File: src/rtl/vga_pkg.sv
// Shared definitions for the VGA frame capture block: default frame
// geometry, the packed 24-bit pixel type, the capture FSM states and the
// edge-kind selector used by the edge detector.
package vga_pkg;

    localparam int H_ACTIVE_DEF = 200;
    localparam int V_ACTIVE_DEF = 600;
    localparam int ADR_W_DEF    = 17;

    // One framebuffer word: {R,G,B}
    typedef logic [23:0] pixel_t;

    // Capture controller states
    typedef enum logic [1:0] {
        IDLE  = 2'd0,
        VSYNC = 2'd1,
        FRAME = 2'd2
    } cap_state_t;

    // Which transition an edge detector reports
    typedef enum logic [1:0] {
        EDGE_RISE = 2'd0,
        EDGE_FALL = 2'd1
    } edge_kind_t;

    // Pack three colour channels into one framebuffer word
    function automatic pixel_t pack_rgb(input logic [7:0] r,
                                        input logic [7:0] g,
                                        input logic [7:0] b);
        return {r, g, b};
    endfunction

endpackage

File: src/rtl/vga_edge_det.sv
// Registered edge detector for a slow signal sampled as data.
// The input is registered every clock; the "previous" register only
// advances when en is high, so with en tied to the pixel strobe the edge
// is judged against the value seen at the previous pixel.
module vga_edge_det
    import vga_pkg::*;
#(
    parameter edge_kind_t EDGE    = EDGE_RISE,
    parameter logic       RST_VAL = 1'b1
) (
    input  logic CLOCK_50,
    input  logic RESET_N,
    input  logic en,
    input  logic d,
    output logic stb
);

    logic d_reg;
    logic prev_reg;

    // Sample the input each clock; remember the value at the last enable
    always_ff @(posedge CLOCK_50 or negedge RESET_N) begin
        if (!RESET_N) begin
            d_reg    <= RST_VAL;
            prev_reg <= RST_VAL;
        end else begin
            d_reg <= d;
            if (en) begin
                prev_reg <= d_reg;
            end
        end
    end

    // Report the selected transition only while enabled
    always_comb begin
        stb = 1'b0;
        if (EDGE == EDGE_RISE) begin
            stb = en & d_reg & ~prev_reg;
        end else begin
            stb = en & ~d_reg & prev_reg;
        end
    end

endmodule

File: src/rtl/vga_capture.sv
// VGA frame capture: watches a VGA output bus (pixel clock sampled as data
// on CLOCK_50), and when armed at vsync writes the active area of the next
// frame into a framebuffer, one strobed write per active pixel at address
// x + y*H_ACTIVE. Pixels outside the active window are dropped.
// Optional macro VGA_CAPTURE_ERR_EN enables the sticky geometry checker
// (short line or wrong line count); without it err_geom is tied low.
module vga_capture
    import vga_pkg::*;
#(
    parameter int H_ACTIVE = H_ACTIVE_DEF,
    parameter int V_ACTIVE = V_ACTIVE_DEF,
    parameter int ADR_W    = ADR_W_DEF
) (
    input  logic             CLOCK_50,
    input  logic             RESET_N,
    input  logic             VGA_CLK,
    input  logic             VGA_HS,
    input  logic             VGA_VS,
    input  logic             VGA_BLANK_N,
    input  logic [7:0]       VGA_R,
    input  logic [7:0]       VGA_G,
    input  logic [7:0]       VGA_B,
    input  logic             cap_en,
    output logic             fb_we,
    output logic [ADR_W-1:0] fb_adr,
    output pixel_t           fb_d,
    output logic             frame_done,
    output logic             err_geom
);

    // Counters need one value past the active range so they can saturate
    localparam int XW = $clog2(H_ACTIVE + 1);
    localparam int YW = $clog2(V_ACTIVE + 1);
    localparam logic [XW-1:0] X_MAX = XW'(H_ACTIVE);
    localparam logic [YW-1:0] Y_MAX = YW'(V_ACTIVE);

    // Sampled bus and detected events
    logic   blank_reg;
    pixel_t rgb_reg;
    logic   pix_stb;
    logic   hs_fall;
    logic   vs_fall;
    logic   vs_rise;

    // Controller state
    cap_state_t       state_reg, state_next;
    logic [XW-1:0]    x_reg, x_next;
    logic [YW-1:0]    y_reg, y_next;
    logic             armed_reg, armed_next;
    logic             fb_we_reg, fb_we_next;
    logic [ADR_W-1:0] fb_adr_reg, fb_adr_next;
    pixel_t           fb_d_reg, fb_d_next;
    logic             frame_done_reg, frame_done_next;

    // Per-strobe datapath results
    logic             pix_write;
    logic [ADR_W-1:0] pix_adr;
    logic [XW-1:0]    x_pix;
    logic             line_adv;
    logic [XW-1:0]    x_line;
    logic [YW-1:0]    y_line;

    // Pixel clock: strobe when sampled high after being sampled low
    vga_edge_det #(.EDGE(EDGE_RISE), .RST_VAL(1'b1)) u_clk_det (
        .CLOCK_50 (CLOCK_50),
        .RESET_N  (RESET_N),
        .en       (1'b1),
        .d        (VGA_CLK),
        .stb      (pix_stb)
    );

    // Sync edges are judged strobe-to-strobe, not clock-to-clock
    vga_edge_det #(.EDGE(EDGE_FALL), .RST_VAL(1'b1)) u_hs_det (
        .CLOCK_50 (CLOCK_50),
        .RESET_N  (RESET_N),
        .en       (pix_stb),
        .d        (VGA_HS),
        .stb      (hs_fall)
    );

    vga_edge_det #(.EDGE(EDGE_FALL), .RST_VAL(1'b1)) u_vs_fall_det (
        .CLOCK_50 (CLOCK_50),
        .RESET_N  (RESET_N),
        .en       (pix_stb),
        .d        (VGA_VS),
        .stb      (vs_fall)
    );

    vga_edge_det #(.EDGE(EDGE_RISE), .RST_VAL(1'b1)) u_vs_rise_det (
        .CLOCK_50 (CLOCK_50),
        .RESET_N  (RESET_N),
        .en       (pix_stb),
        .d        (VGA_VS),
        .stb      (vs_rise)
    );

    // Register blank and colour in the same stage as the sync/clock samples
    always_ff @(posedge CLOCK_50 or negedge RESET_N) begin
        if (!RESET_N) begin
            blank_reg <= 1'b0;
            rgb_reg   <= '0;
        end else begin
            blank_reg <= VGA_BLANK_N;
            rgb_reg   <= pack_rgb(VGA_R, VGA_G, VGA_B);
        end
    end

    // Pixel write decision, then line advance applied to the post-write x
    always_comb begin
        pix_write = pix_stb && blank_reg && (x_reg < X_MAX) && (y_reg < Y_MAX);
        pix_adr   = ADR_W'(x_reg) + ADR_W'(y_reg) * ADR_W'(H_ACTIVE);
        x_pix     = x_reg;
        if (pix_stb && blank_reg && (x_reg < X_MAX)) begin
            x_pix = x_reg + XW'(1);
        end
        line_adv = hs_fall && (x_pix != '0);
        x_line   = line_adv ? '0 : x_pix;
        y_line   = y_reg;
        if (line_adv && (y_reg < Y_MAX)) begin
            y_line = y_reg + YW'(1);
        end
    end

    // Controller next-state and output logic
    always_comb begin
        state_next      = state_reg;
        x_next          = x_reg;
        y_next          = y_reg;
        armed_next      = armed_reg;
        fb_we_next      = 1'b0;
        fb_adr_next     = fb_adr_reg;
        fb_d_next       = fb_d_reg;
        frame_done_next = 1'b0;
        unique case (state_reg)
            IDLE: begin
                if (vs_fall) begin
                    state_next = VSYNC;
                    armed_next = cap_en;
                    x_next     = '0;
                    y_next     = '0;
                end
            end
            VSYNC: begin
                x_next = '0;
                y_next = '0;
                if (vs_rise) begin
                    state_next = armed_reg ? FRAME : IDLE;
                end
            end
            FRAME: begin
                if (pix_write) begin
                    fb_we_next  = 1'b1;
                    fb_adr_next = pix_adr;
                    fb_d_next   = rgb_reg;
                end
                if (pix_stb) begin
                    x_next = x_line;
                    y_next = y_line;
                end
                if (vs_fall) begin
                    frame_done_next = 1'b1;
                    state_next      = VSYNC;
                    armed_next      = cap_en;
                    x_next          = '0;
                    y_next          = '0;
                end
            end
            default: begin
                state_next = IDLE;
            end
        endcase
    end

    // Controller state and output registers
    always_ff @(posedge CLOCK_50 or negedge RESET_N) begin
        if (!RESET_N) begin
            state_reg      <= IDLE;
            x_reg          <= '0;
            y_reg          <= '0;
            armed_reg      <= 1'b0;
            fb_we_reg      <= 1'b0;
            fb_adr_reg     <= '0;
            fb_d_reg       <= '0;
            frame_done_reg <= 1'b0;
        end else begin
            state_reg      <= state_next;
            x_reg          <= x_next;
            y_reg          <= y_next;
            armed_reg      <= armed_next;
            fb_we_reg      <= fb_we_next;
            fb_adr_reg     <= fb_adr_next;
            fb_d_reg       <= fb_d_next;
            frame_done_reg <= frame_done_next;
        end
    end

    assign fb_we      = fb_we_reg;
    assign fb_adr     = fb_adr_reg;
    assign fb_d       = fb_d_reg;
    assign frame_done = frame_done_reg;

`ifdef VGA_CAPTURE_ERR_EN
    logic err_reg;

    // Sticky: a non-empty line shorter than H_ACTIVE, or a frame whose
    // line count is not exactly V_ACTIVE
    always_ff @(posedge CLOCK_50 or negedge RESET_N) begin
        if (!RESET_N) begin
            err_reg <= 1'b0;
        end else if (state_reg == FRAME) begin
            if ((line_adv && (x_pix < X_MAX)) || (vs_fall && (y_line != Y_MAX))) begin
                err_reg <= 1'b1;
            end
        end
    end

    assign err_geom = err_reg;
`else
    assign err_geom = 1'b0;
`endif

endmodule

File: config.mk
export PLATFORM = ihp-sg13g2
export DESIGN_NAME = vga_capture
export DESIGN_NICKNAME = d
export VERILOG_FILES = /design/src/rtl/vga_pkg.sv /design/src/rtl/vga_edge_det.sv /design/src/rtl/vga_capture.sv
export SDC_FILE = /design/constraint.sdc
export NUM_CORES = 1
export LEC_CHECK = 0
export BUFFER_PORTS_ARGS = -buffer_cell sg13g2_buf_2
export CAP_MARGIN = 5
export CORE_AREA = 18 18 165 168
export DETAILED_ROUTE_END_ITERATION = 8
export DIE_AREA = 0 0 183 186
export SLEW_MARGIN = 0
export SYNTH_ARGS = -nofsm -noshare
export SYNTH_HDL_FRONTEND = slang
export SYNTH_SLANG_ARGS = --single-unit
File: constraint.sdc
create_clock -name CLOCK_50 -period 5.25 [get_ports CLOCK_50]
set_clock_uncertainty 0.1 [all_clocks]
set_input_delay 0.7875 -clock CLOCK_50 [delete_from_list [all_inputs] [get_ports CLOCK_50]]
set_output_delay 0.7875 -clock CLOCK_50 [all_outputs]
set_load 0.02 [all_outputs]
==> results.yml, run 1 <==
run_status:
  status: "finished, violations left"
  violations: "max-fanout violations"
clocking:
  clk_latency_ps: 290
  clock-sinks: 95
  cts_setup_buffers: 0
  clk_pin_slew_ps: 30
  cts_root_buffer: "buf_8"
  htree_levels: 4
  cts_tree: "built"
  cts_max_path_buffers: 2
  cts_resized: 0
  cts_hold_buf: 0
  cts_buffers: 17
die:
  die_h_um: 186
  io_pins: 75
  initial_core_util_pct: 44.07
  taps: 0
  fp.dieArea_um2: 34040
  placement_rows: 39
  core_area_um2: 21580
  fp.dieW_um: 183
grt:
  grt_pass1_wl_um: 27130
  grt_pass1_vias: 4316
  grt.total_usage_pct: 6.724
  grt_antenna_before_repair: 0
  grt-ovfl-total: 0
  grt_max_degree: 17
sta:
  period_minus_slack_ps: 2571
  maxSlewViolCount: 0
  drv_fanout: 1
  setup_ws_ps: 2679
  worst_pin_slew_ps: 519.6
  grt_setup_unrepaired: "no"
  max_clock_freq_mhz: 388.9
  tns_ps: 0
  slew_headroom_pct: 79.28
  setup_violations: 0
  post-route-period-util_pct: 48.98
  hold_violations: 0
setup_path:
  cp-end-kind: "register"
  start_kind: "register"
  arrival_ps: 2650
  crit_required_ps: 5330
  reg2reg_to: "fb_adr[14]$_DFFE_PN0P_"
  worstSetupPathType: "reg -> reg"
  reg2reg_depth: 13
  reg2reg_slack_ps: 2680
  path_common_cell: "buf_1"
  r2r-start: "y_reg[2]$_DFFE_PN0P_"
  crit_fanout: 7
  cp_slowest_cell: "nand4_1"
  critical-path-max-stage-delay_ps: 300
  crit_chain: "buf_1 -> buf_1 -> buf_1 -> nor2_1 -> o21ai_1 -> nand4_1 -> o21ai_1 -> nand3_1 -> a221oi_1 -> xnor2_1 -> nor3_2 -> mux2_1 -> nand2_1"
pwr:
  intPower_mw: 1.461
  power_frac_seq_pct: 58.4
  clock_power_share_pct: 39.4
  switching_power_mw: 0.2427
  vdd_drop_max_mv: 2.613
  p_comb_share_pct: 2.2
  switching_share_pct: 14.24
  power_leakage_nw: 733.2
  power_density_nw_per_um2: 156.6
logic_synthesis:
  yosysWarnings: 1
  synth_area_leaders: "dfrbpq_1 (49%), o21ai_1 (7.8%), mux2_1 (6.3%)"
  synthFlopType: "dfrbpq_1"
  synthCells: 575
  syn_nets: 606
  syn_area_um2: 9511
  synth_cell_types: 32
  ys_ff_latch: 95
  yosysTopAreaCellShare_pct: 48.93
  avgSynthCellArea_um2: 16.54
  seq_area_frac_synth_pct: 48.93
  synth_top_area_cell: "dfrbpq_1"
routing:
  wl_metal4_um: 343
  routed-wl-metal3_um: 7620
  wl_metal2_um: 8639
  avgRoutedWirePerCell_um: 24.60
  finalWirelength_um: 16610
  firstDrtPassIters: 5
  drc: 0
  drt_iter0_markers: 226
  vias: 4251
  ant_nets: 0
  viasPerCell: 6.298
cells_and_area:
  instances_no_fill: 675
  finish.utilization_pct: 50.42
  antenna_cells: 0
  fillCellCount: 1230
  area_growth_syn_to_layout_pct: 14.42
  mostFrequentLayoutCell: "dfrbpq_1"
  post_route_cells_drive_above_1_share_pct: 14.52
  finalNetCount: 707
  final_cell_mix: "dfrbpq_1 (95), o21ai_1 (82), buf_2 (73), buf_1 (54), nand2_1 (45)"
placement:
  port_buffers: 73
  routabilityCongestion: 0.4794
  place_inst: 657
  dp_slack_ps: 2706
  hpwl_um: 12860
min_path:
  hold_start: "u_clk_det.d_reg$_DFF_PN1_"
  hold_end: "u_clk_det.prev_reg$_DFF_PN1_"
  worstHoldPathCells: 0
  hold_path.class: "reg -> reg"
run:
  drv_cap: 0
## worst max-delay path, delay by kind of cell (launching register included)
family                 cells  cell delay (ps)
buffers and inverters      3              520
AO/OA/AOI/OAI              3              540
AND/OR/NAND/NOR            5              700
multiplexers               1              200
XOR/XNOR                   1              160
flip-flops                 1              240
## per-layer routing
layer | track usage (%) | vias up | share of wire [%]
Metal5 | 0 | - | 0.024
Metal4 | 0 | 2 | 2.1
Metal3 | 10.59 | 74 | 46
Metal2 | 17.11 | 1939 | 52
Metal1 | - | 2236 | -
## cells by family (layout without fill, tap and decap cells)
group	Yosys count	after routing	synth area share (%)
AND/OR/NAND/NOR	200	200	18.77
other	1	1	0.07631
buffers and inverters	71	171	6.086
AO/OA/AOI/OAI	134	134	13.58
multiplexers	33	33	6.296
flip-flops	95	95	48.93
XOR/XNOR	41	41	6.257
## worst max path at each step
stage / slack (ps) / startpoint / endpoint / depth (start not counted)
global placement: 2850 / y_reg[2]$_DFFE_PN0P_ / fb_adr[15]$_DFFE_PN0P_ / 13
global route: 2500 / y_reg[2]$_DFFE_PN0P_ / fb_adr[15]$_DFFE_PN0P_ / 13
finish: 2680 / y_reg[2]$_DFFE_PN0P_ / fb_adr[14]$_DFFE_PN0P_ / 13
CTS: 2720 / y_reg[2]$_DFFE_PN0P_ / fb_adr[15]$_DFFE_PN0P_ / 13
detailed placement: 2710 / y_reg[2]$_DFFE_PN0P_ / fb_adr[15]$_DFFE_PN0P_ / 13
floorplan: 3300 / y_reg[3]$_DFFE_PN0P_ / fb_adr[14]$_DFFE_PN0P_ / 12
## power by group through the flow
stage / clock, mW / combinational (mW) / sequential (mW)
after floorplan: 0 / 0.0153 / 1.00
after global placement: 0 / 0.0367 / 1.00
after detailed placement: 0 / 0.0377 / 1.00
after CTS: 0.685 / 0.0380 / 0.995
after global routing: 0.714 / 0.0422 / 0.995
final: 0.672 / 0.0374 / 0.995
## layout make-up
type                            instances  area (um2)  area share (%)
Multi-Input combinational cell        408        4271           39.25
Timing Repair Buffer                  127        1054           9.687
Clock inverter                          1       5.443         0.05002
Sequential cell                        95        4654           42.76
Inverter                               26       141.5           1.300
Tie cell                                1       7.258         0.06669
Clock buffer                           17       749.3           6.886
## synthesized netlist by cell type, types with 4 or more instances
| cell | n |
|---|---|
| xnor2_1 | 34 |
| nor2_1 | 39 |
| or4_1 | 4 |
| a21oi_1 | 27 |
| nor3_1 | 13 |
| a21o_1 | 7 |
| o21ai_1 | 82 |
| nor4_1 | 4 |
| nand3_1 | 25 |
| a22oi_1 | 13 |
| mux2_1 | 33 |
| nand2b_1 | 20 |
| a221oi_1 | 5 |
| nor2b_1 | 17 |
| inv_1 | 26 |
| or2_1 | 7 |
| buf_1 | 30 |
| nand3b_1 | 4 |
| dfrbpq_1 | 95 |
| buf_2 | 11 |
| xor2_1 | 7 |
| and2_1 | 7 |
| nand2_1 | 45 |
## stage by stage
stage	power (mW)	instance area, um2	hold WS (ps)
floorplan	1.018	9511	93.13
global route	1.751	10880	115.7
global placement	1.039	10130	98.31
CTS	1.718	10880	107.8
finish	1.704	10880	106.5
detailed placement	1.041	10130	98.96
Note: power is estimated with default switching activity, not from simulation.
==> run 2: changes to the inputs <==
--- a/config.mk
+++ b/config.mk
@@ -5,11 +5,13 @@
 export SDC_FILE = /design/constraint.sdc
 export NUM_CORES = 1
 export LEC_CHECK = 0
+export ABC_AREA = 1
 export BUFFER_PORTS_ARGS = -buffer_cell sg13g2_buf_2
 export CAP_MARGIN = 5
-export CORE_AREA = 18 18 165 168
+export CORE_AREA = 18 18 157 160
 export DETAILED_ROUTE_END_ITERATION = 8
-export DIE_AREA = 0 0 183 186
+export DIE_AREA = 0 0 175 178
+export PLACE_DENSITY = 0.69
 export SLEW_MARGIN = 0
 export SYNTH_ARGS = -nofsm -noshare
 export SYNTH_HDL_FRONTEND = slang
==> constraint.sdc (replaced) <==
create_clock -name CLOCK_50 -period 2.3 [get_ports CLOCK_50]
set_clock_uncertainty 0.1 [all_clocks]
set_input_delay 0.345 -clock CLOCK_50 [delete_from_list [all_inputs] [get_ports CLOCK_50]]
set_output_delay 0.345 -clock CLOCK_50 [all_outputs]
set_load 0.02 [all_outputs]
==> run 2 against run 1 <==
  * Setup slack got worse by 2400 ps
  * Hold slack got worse by 68 ps
  * Power increased to 2.5 times the previous value
  * Clock power increased by 130%
  * Critical path type unchanged
  * First-iteration DRC count decreased by 7.1%
  * The run still ends with max-fanout violations unresolved
  * Synthesized cell count decreased by 12%
  * Sequential cell count unchanged
==> results.yml, run 2 <==
logic_synthesis:
  syn_area_um2: 8551
  ys_top_cells_by_count: "dfrbpq_1 (95), nand2_1 (95), inv_1 (45)"
  synthCells: 504
  synth_area_leaders: "dfrbpq_1 (54%), nand2_1 (8.1%), mux2_1 (5.3%)"
  seq_area_frac_synth_pct: 54.42
  yosysTopAreaCellShare_pct: 54.42
  yosysWarnings: 1
  synth_cell_types: 32
  synthFlopType: "dfrbpq_1"
  synth_top_area_cell: "dfrbpq_1"
  ys_ff_latch: 95
  syn_nets: 535
  avgSynthCellArea_um2: 16.97
min_path:
  hold_path.class: "in -> reg"
  hold_start: "VGA_B[3]"
  worstHoldPathCells: 1
  hold_end: "rgb_reg[3]$_DFF_PN0_"
die:
  fp.dieArea_um2: 31150
  io_pins: 75
  taps: 0
  core_area_um2: 19400
  placement_rows: 37
  initial_core_util_pct: 44.08
  die_h_um: 178
  fp.dieW_um: 175
pwr:
  intPower_mw: 3.582
  p_comb_share_pct: 8.1
  switching_power_mw: 0.7308
  clock_power_share_pct: 35.2
  power_leakage_nw: 650.2
  finalPower_mw: 4.313
  switching_share_pct: 16.94
  power_frac_seq_pct: 56.7
  vdd_drop_max_mv: 6.586
  power_density_nw_per_um2: 429.8
cells_and_area:
  final_cell_mix: "nand2_1 (95), dfrbpq_1 (95), buf_2 (78), inv_1 (44), o21ai_1 (43)"
  area_growth_syn_to_layout_pct: 17.36
  finalNetCount: 644
  post_route_cells_drive_above_1_share_pct: 20.42
  antenna_cells: 0
clocking:
  cts_buffers: 17
  htree_levels: 4
  cts_tree: "built"
  cts_root_buffer: "buf_8"
  cts_max_path_buffers: 2
  clk_latency_ps: 290
  clock-sinks: 95
  clk_pin_slew_ps: 30
run_status:
  violations: "max-fanout violations"
  status: "finished, violations left"
sta:
  post-route-period-util_pct: 89.97
  max_clock_freq_mhz: 483.3
  slew_headroom_pct: 89.87
  maxSlewViolCount: 0
  setup_violations: 0
  worst_pin_slew_ps: 254.0
  period_minus_slack_ps: 2069
  setup_ws_ps: 230.7
  drv_fanout: 1
  hold_violations: 0
  fin_hold_ws_ps: 38.19
placement:
  hpwl_um: 11340
  port_buffers: 73
  dp_slack_ps: 165.5
  routabilityCongestion: 0.4890
setup_path:
  worstSetupPathType: "reg -> reg"
  r2r-start: "y_reg[1]$_DFFE_PN0P_"
  reg2reg_depth: 17
  crit_required_ps: 2370
  start_kind: "register"
  reg2reg_to: "fb_adr[14]$_DFFE_PN0P_"
  cp_slowest_cell: "dfrbpq_1"
  arrival_ps: 2140
  path_buf_inv: 0
  crit_chain: "nand2_2 -> nand2_2 -> nand3_1 -> nand2_1 -> nand2_1 -> nand3_1 -> nor2b_1 -> xnor2_1 -> nor2_2 -> nand2b_2 -> nor2_2 -> nand2_2 -> nor2_2 -> nand2_1 -> nand2_1 -> nand3_1 -> o21ai_1"
  crit_fanout: 8
  path_common_cell: "nand2_1"
  cp-end-kind: "register"
  path_delay_family: "simple AND/OR/NAND/NOR gates"
  reg2reg_slack_ps: 230
  critical-path-max-stage-delay_ps: 280
routing:
  wl_metal4_um: 199
  wl_metal2_um: 7534
  firstDrtPassIters: 4
  ant_nets: 0
  drt_iter0_markers: 210
  viasPerCell: 5.765
  drc: 0
  routed-wl-metal3_um: 6695
  finalWirelength_um: 14430
  avgRoutedWirePerCell_um: 23.58
  vias: 3528
grt:
  grt-ovfl-total: 0
  grt_max_degree: 17
  grt_pass1_vias: 3701
  grt.total_usage_pct: 6.467
  grt_pass1_wl_um: 23390
  grt_antenna_before_repair: 0
run:
  drv_cap: 0
==> run 2: changes by cell type after synthesis, moves of 9 or more <==
cell	delta
nor2b_1	-15
nor3_1	-12
buf_1	-18
nand2b_1	-14
nand2_1	+50
inv_1	+19
a22oi_1	-10
o21ai_1	-39
nand2_2	+10
buf_2	-9
==> run 2: logic make-up (layout without fill, tap and decap cells) <==
logic type,count (synthesis),in the layout,share of synthesized area [%]
buf+inv,68,176,6.132
mux,25,25,5.305
other cells,1,1,0.08487
flops,95,95,54.42
xor+xnor,38,38,6.450
compound gates,73,73,8.083
simple gates,204,204,19.52
==> run 2: what timing repair did <==
| item | 4_1_cts | 5_1_grt |
|---|---|---|
| hold endpoints to repair | 0 | 2 |
| hold buffers | 0 | 2 |
| gates resized for setup | 0 | 8 |
| endpoints found under the setup margin | 0 | 16 |
| setup buffers | 0 | 2 |
==> run 2: cell type report <==
cell class | instances | area (um2)
Tie cell | 1 | 7.258
Fill cell | 1082 | 9366
Sequential cell | 95 | 4654
Clock buffer | 17 | 749.3
Timing Repair Buffer | 111 | 972.5
Clock inverter | 1 | 5.443
Multi-Input combinational cell | 340 | 3384
Inverter | 47 | 263.1
==> run 2: power by group through the flow <==
stage	Clock, mW	Combinational (mW)	Sequential, mW
floorplan	0	0.157	2.51
global placement	0	0.338	2.46
detailed placement	0	0.344	2.47
CTS	1.55	0.346	2.45
global route	1.61	0.386	2.46
finish	1.52	0.348	2.45
==> run 2: per-stage QoR <==
| step | utilization, % | std cells | area, um2 | TNS [ps] |
|---|---|---|---|---|
| 4_1_cts | 51.34 | 608 | 9961 | 0 |
| 3_3_place_gp | 47.45 | 590 | 9206 | 0 |
| 5_1_grt | 51.73 | 612 | 10040 | -27.59 |
| 6_report | 51.73 | 612 | 10040 | 0 |
| 2_1_floorplan | - | 504 | 8551 | 0 |
| 3_5_place_dp | 47.45 | 590 | 9206 | 0 |
==> run 2: per-layer routing <==
layer   vias up  global-route usage (%)  share of wire (%)
Metal1     1915                       -                  -
Metal2     1575                   16.03                 52
Metal3       38                   10.52                 46
Metal4        0                       0                1.4
Metal5        -                       0                  0
==> run 2: worst max path at each step <==
stage                     slack (ps)                     end  cells past startpoint                 start
after global routing             -10    y_reg[7]$_DFFE_PN0P_                     17  x_reg[3]$_DFFE_PN0P_
after floorplan                  510  fb_adr[15]$_DFFE_PN0P_                     18  y_reg[0]$_DFFE_PN0P_
after detailed placement         170    y_reg[8]$_DFFE_PN0P_                     17  x_reg[5]$_DFFE_PN0P_
after CTS                        120    y_reg[8]$_DFFE_PN0P_                     17  x_reg[5]$_DFFE_PN0P_
after global placement           190    y_reg[9]$_DFFE_PN0P_                     17  x_reg[4]$_DFFE_PN0P_
final                            230  fb_adr[14]$_DFFE_PN0P_                     17  y_reg[1]$_DFFE_PN0P_
==> run 2: worst register-to-register path, delay by kind of cell, from the launching register on <==
family | cells | stage delay [ps]
AO/OA/AOI/OAI | 1 | 60
XOR/XNOR | 1 | 120
AND/OR/NAND/NOR | 15 | 1400
flip-flops | 1 | 280
==> run 3: changes to the inputs <==
--- a/config.mk
+++ b/config.mk
@@ -8,10 +8,9 @@
 export ABC_AREA = 1
 export BUFFER_PORTS_ARGS = -buffer_cell sg13g2_buf_2
 export CAP_MARGIN = 5
-export CORE_AREA = 18 18 157 160
+export CORE_AREA = 18 18 204 207
 export DETAILED_ROUTE_END_ITERATION = 8
-export DIE_AREA = 0 0 175 178
-export PLACE_DENSITY = 0.69
+export DIE_AREA = 0 0 222 225
 export SLEW_MARGIN = 0
 export SYNTH_ARGS = -nofsm -noshare
 export SYNTH_HDL_FRONTEND = slang
==> run 3 against run 2 <==
  * The run still ends with max-fanout violations unresolved
  * Critical path depth down 1
  * Routed wire length up 5.8%
  * Sequential share of layout area down 1.3 points
  * Clock power about the same
  * Cell count up 3.3%
  * Power up 0.43%
  * Die area up 60%
  * Final area up 2.8%
==> results.yml, run 3 (synthesis gave the netlist of run 2 again) <==
routing:
  ant_nets: 0
  wl_metal2_um: 7681
  drt_iter0_markers: 134
  vias: 3587
  wl_metal4_um: 125
  viasPerCell: 5.676
  top_layer_used: "Metal4"
  drc: 0
  firstDrtPassIters: 4
  finalWirelength_um: 15270
  routed-wl-metal3_um: 7461
  avgRoutedWirePerCell_um: 24.16
run_status:
  status: "finished, violations left"
  violations: "max-fanout violations"
sta:
  grt_setup_unrepaired: "no"
  period_minus_slack_ps: 2039
  drv_fanout: 1
  hold_violations: 0
  tns_ps: 0
  slew_headroom_pct: 90.59
  maxSlewViolCount: 0
  post-route-period-util_pct: 88.65
  setup_violations: 0
  max_clock_freq_mhz: 490.4
  worst_pin_slew_ps: 235.9
setup_path:
  reg2reg_slack_ps: 260
  r2r-start: "x_reg[4]$_DFFE_PN0P_"
  start_kind: "register"
  crit_chain: "inv_1 -> nand3_1 -> nand3_1 -> nand3_1 -> nor2_2 -> nand2_1 -> nor2_2 -> nand2_2 -> nor2_1 -> xnor2_1 -> nand3b_1 -> nand3_1 -> nand2_1 -> nand2_2 -> buf_2 -> o21ai_1"
  critical-path-max-stage-delay_ps: 210
  worstSetupPathType: "reg -> reg"
  cp_slowest_cell: "dfrbpq_1"
  crit_start: "x_reg[4]$_DFFE_PN0P_"
  crit_required_ps: 2350
  cp-end-kind: "register"
  path_common_cell: "nand3_1"
  cp-endpoint: "y_reg[6]$_DFFE_PN0P_"
  crit_fanout: 7
  reg2reg_to: "y_reg[6]$_DFFE_PN0P_"
  arrival_ps: 2090
  reg2reg_depth: 16
grt:
  grt_pass1_vias: 3720
  grt_max_degree: 17
  grt_pass1_wl_um: 23100
  grt.total_usage_pct: 3.979
  grt_antenna_before_repair: 0
  grt-ovfl-total: 0
min_path:
  worstHoldPathCells: 1
  hold_start: "VGA_B[4]"
  hold_path.class: "in -> reg"
cells_and_area:
  final_cell_mix: "nand2_1 (95), dfrbpq_1 (95), buf_2 (77), inv_1 (46), o21ai_1 (43)"
  fillCellCount: 2252
  regArea_um2: 4654
  post_route_cells_drive_above_1_share_pct: 18.99
  instances_no_fill: 632
  finalNetCount: 664
  finish.utilization_pct: 29.98
  multi_input_area_um2: 3369
  area_growth_syn_to_layout_pct: 20.62
  antenna_cells: 0
  design_area_um2: 10310
clocking:
  cts_max_path_buffers: 2
  htree_levels: 4
  cts_root_buffer: "buf_8"
  clock-sinks: 95
  clk_latency_ps: 300
  cts_tree: "built"
  clk_pin_slew_ps: 30
  cts_buffers: 17
die:
  fp.dieW_um: 222
  fp.dieArea_um2: 49950
  die_h_um: 225
  taps: 0
  initial_core_util_pct: 24.85
  io_pins: 75
  core_area_um2: 34410
  placement_rows: 49
placement:
  port_buffers: 73
  place_inst: 592
  placed_area_um2: 9221
  hpwl_um: 11900
  routabilityCongestion: 0.4439
run:
  drv_cap: 0
pwr:
  power_density_nw_per_um2: 420.0
  power_leakage_nw: 1570
  vdd_drop_max_mv: 12.16
[run 3: worst min-delay path by stage]
stage	endpoint	slack, ps
after floorplan	u_clk_det.prev_reg$_DFF_PN1_	100
after global placement	u_clk_det.prev_reg$_DFF_PN1_	110
after detailed placement	u_clk_det.prev_reg$_DFF_PN1_	110
after CTS	rgb_reg[10]$_DFF_PN0_	5
after global routing	rgb_reg[4]$_DFF_PN0_	4
final	rgb_reg[4]$_DFF_PN0_	40
[run 3: area by class of cell]
type / instances / share of cell area [%]
clock buffers: 17 / 7.265
clock inverters: 1 / 0.05277
inverters: 47 / 2.515
multi-input cells: 340 / 32.66
flip-flops and latches: 95 / 45.12
tie cells: 1 / 0.07036
repair buffers: 131 / 12.31
[run 3: repair_timing]
action	in CTS	in global routing
setup buffers	0	3
setup endpoints to repair	0	10
gates resized for setup	0	3
hold buffers	0	19
hold endpoints to repair	0	19
[run 3: per-stage QoR]
step | setup slack [ps] | hold slack (ps) | power, mW
2_1_floorplan | 507.8 | 102.1 | 2.665
3_3_place_gp | 202.3 | 110.6 | 2.800
3_5_place_dp | 175.4 | 113.0 | 2.803
4_1_cts | 144.2 | 5.026 | 4.334
5_1_grt | 20.22 | 3.690 | 4.467
6_report | 261.0 | 37.60 | 4.332
[run 3: power by group]
group | switching (mW) | internal [mW]
registers | 0.0435 | 2.40
clock network | 0.482 | 1.04
logic | 0.210 | 0.151
[run 3: worst max-delay path: cells and delay by family (launching register included)]
kind	cells	cell delay (ps)
buffers and inverters	2	230
DFF	1	210
AOI/OAI and AO/OA	1	110
xor gates and xnor gates	1	130
and+or+nand+nor	12	1120
[run 3: routing by layer]
metal	GRT usage, %	vias to the layer above
Metal1	-	1957
Metal2	9.123	1608
Metal3	6.959	22
Metal4	0	0
Metal5	0	-
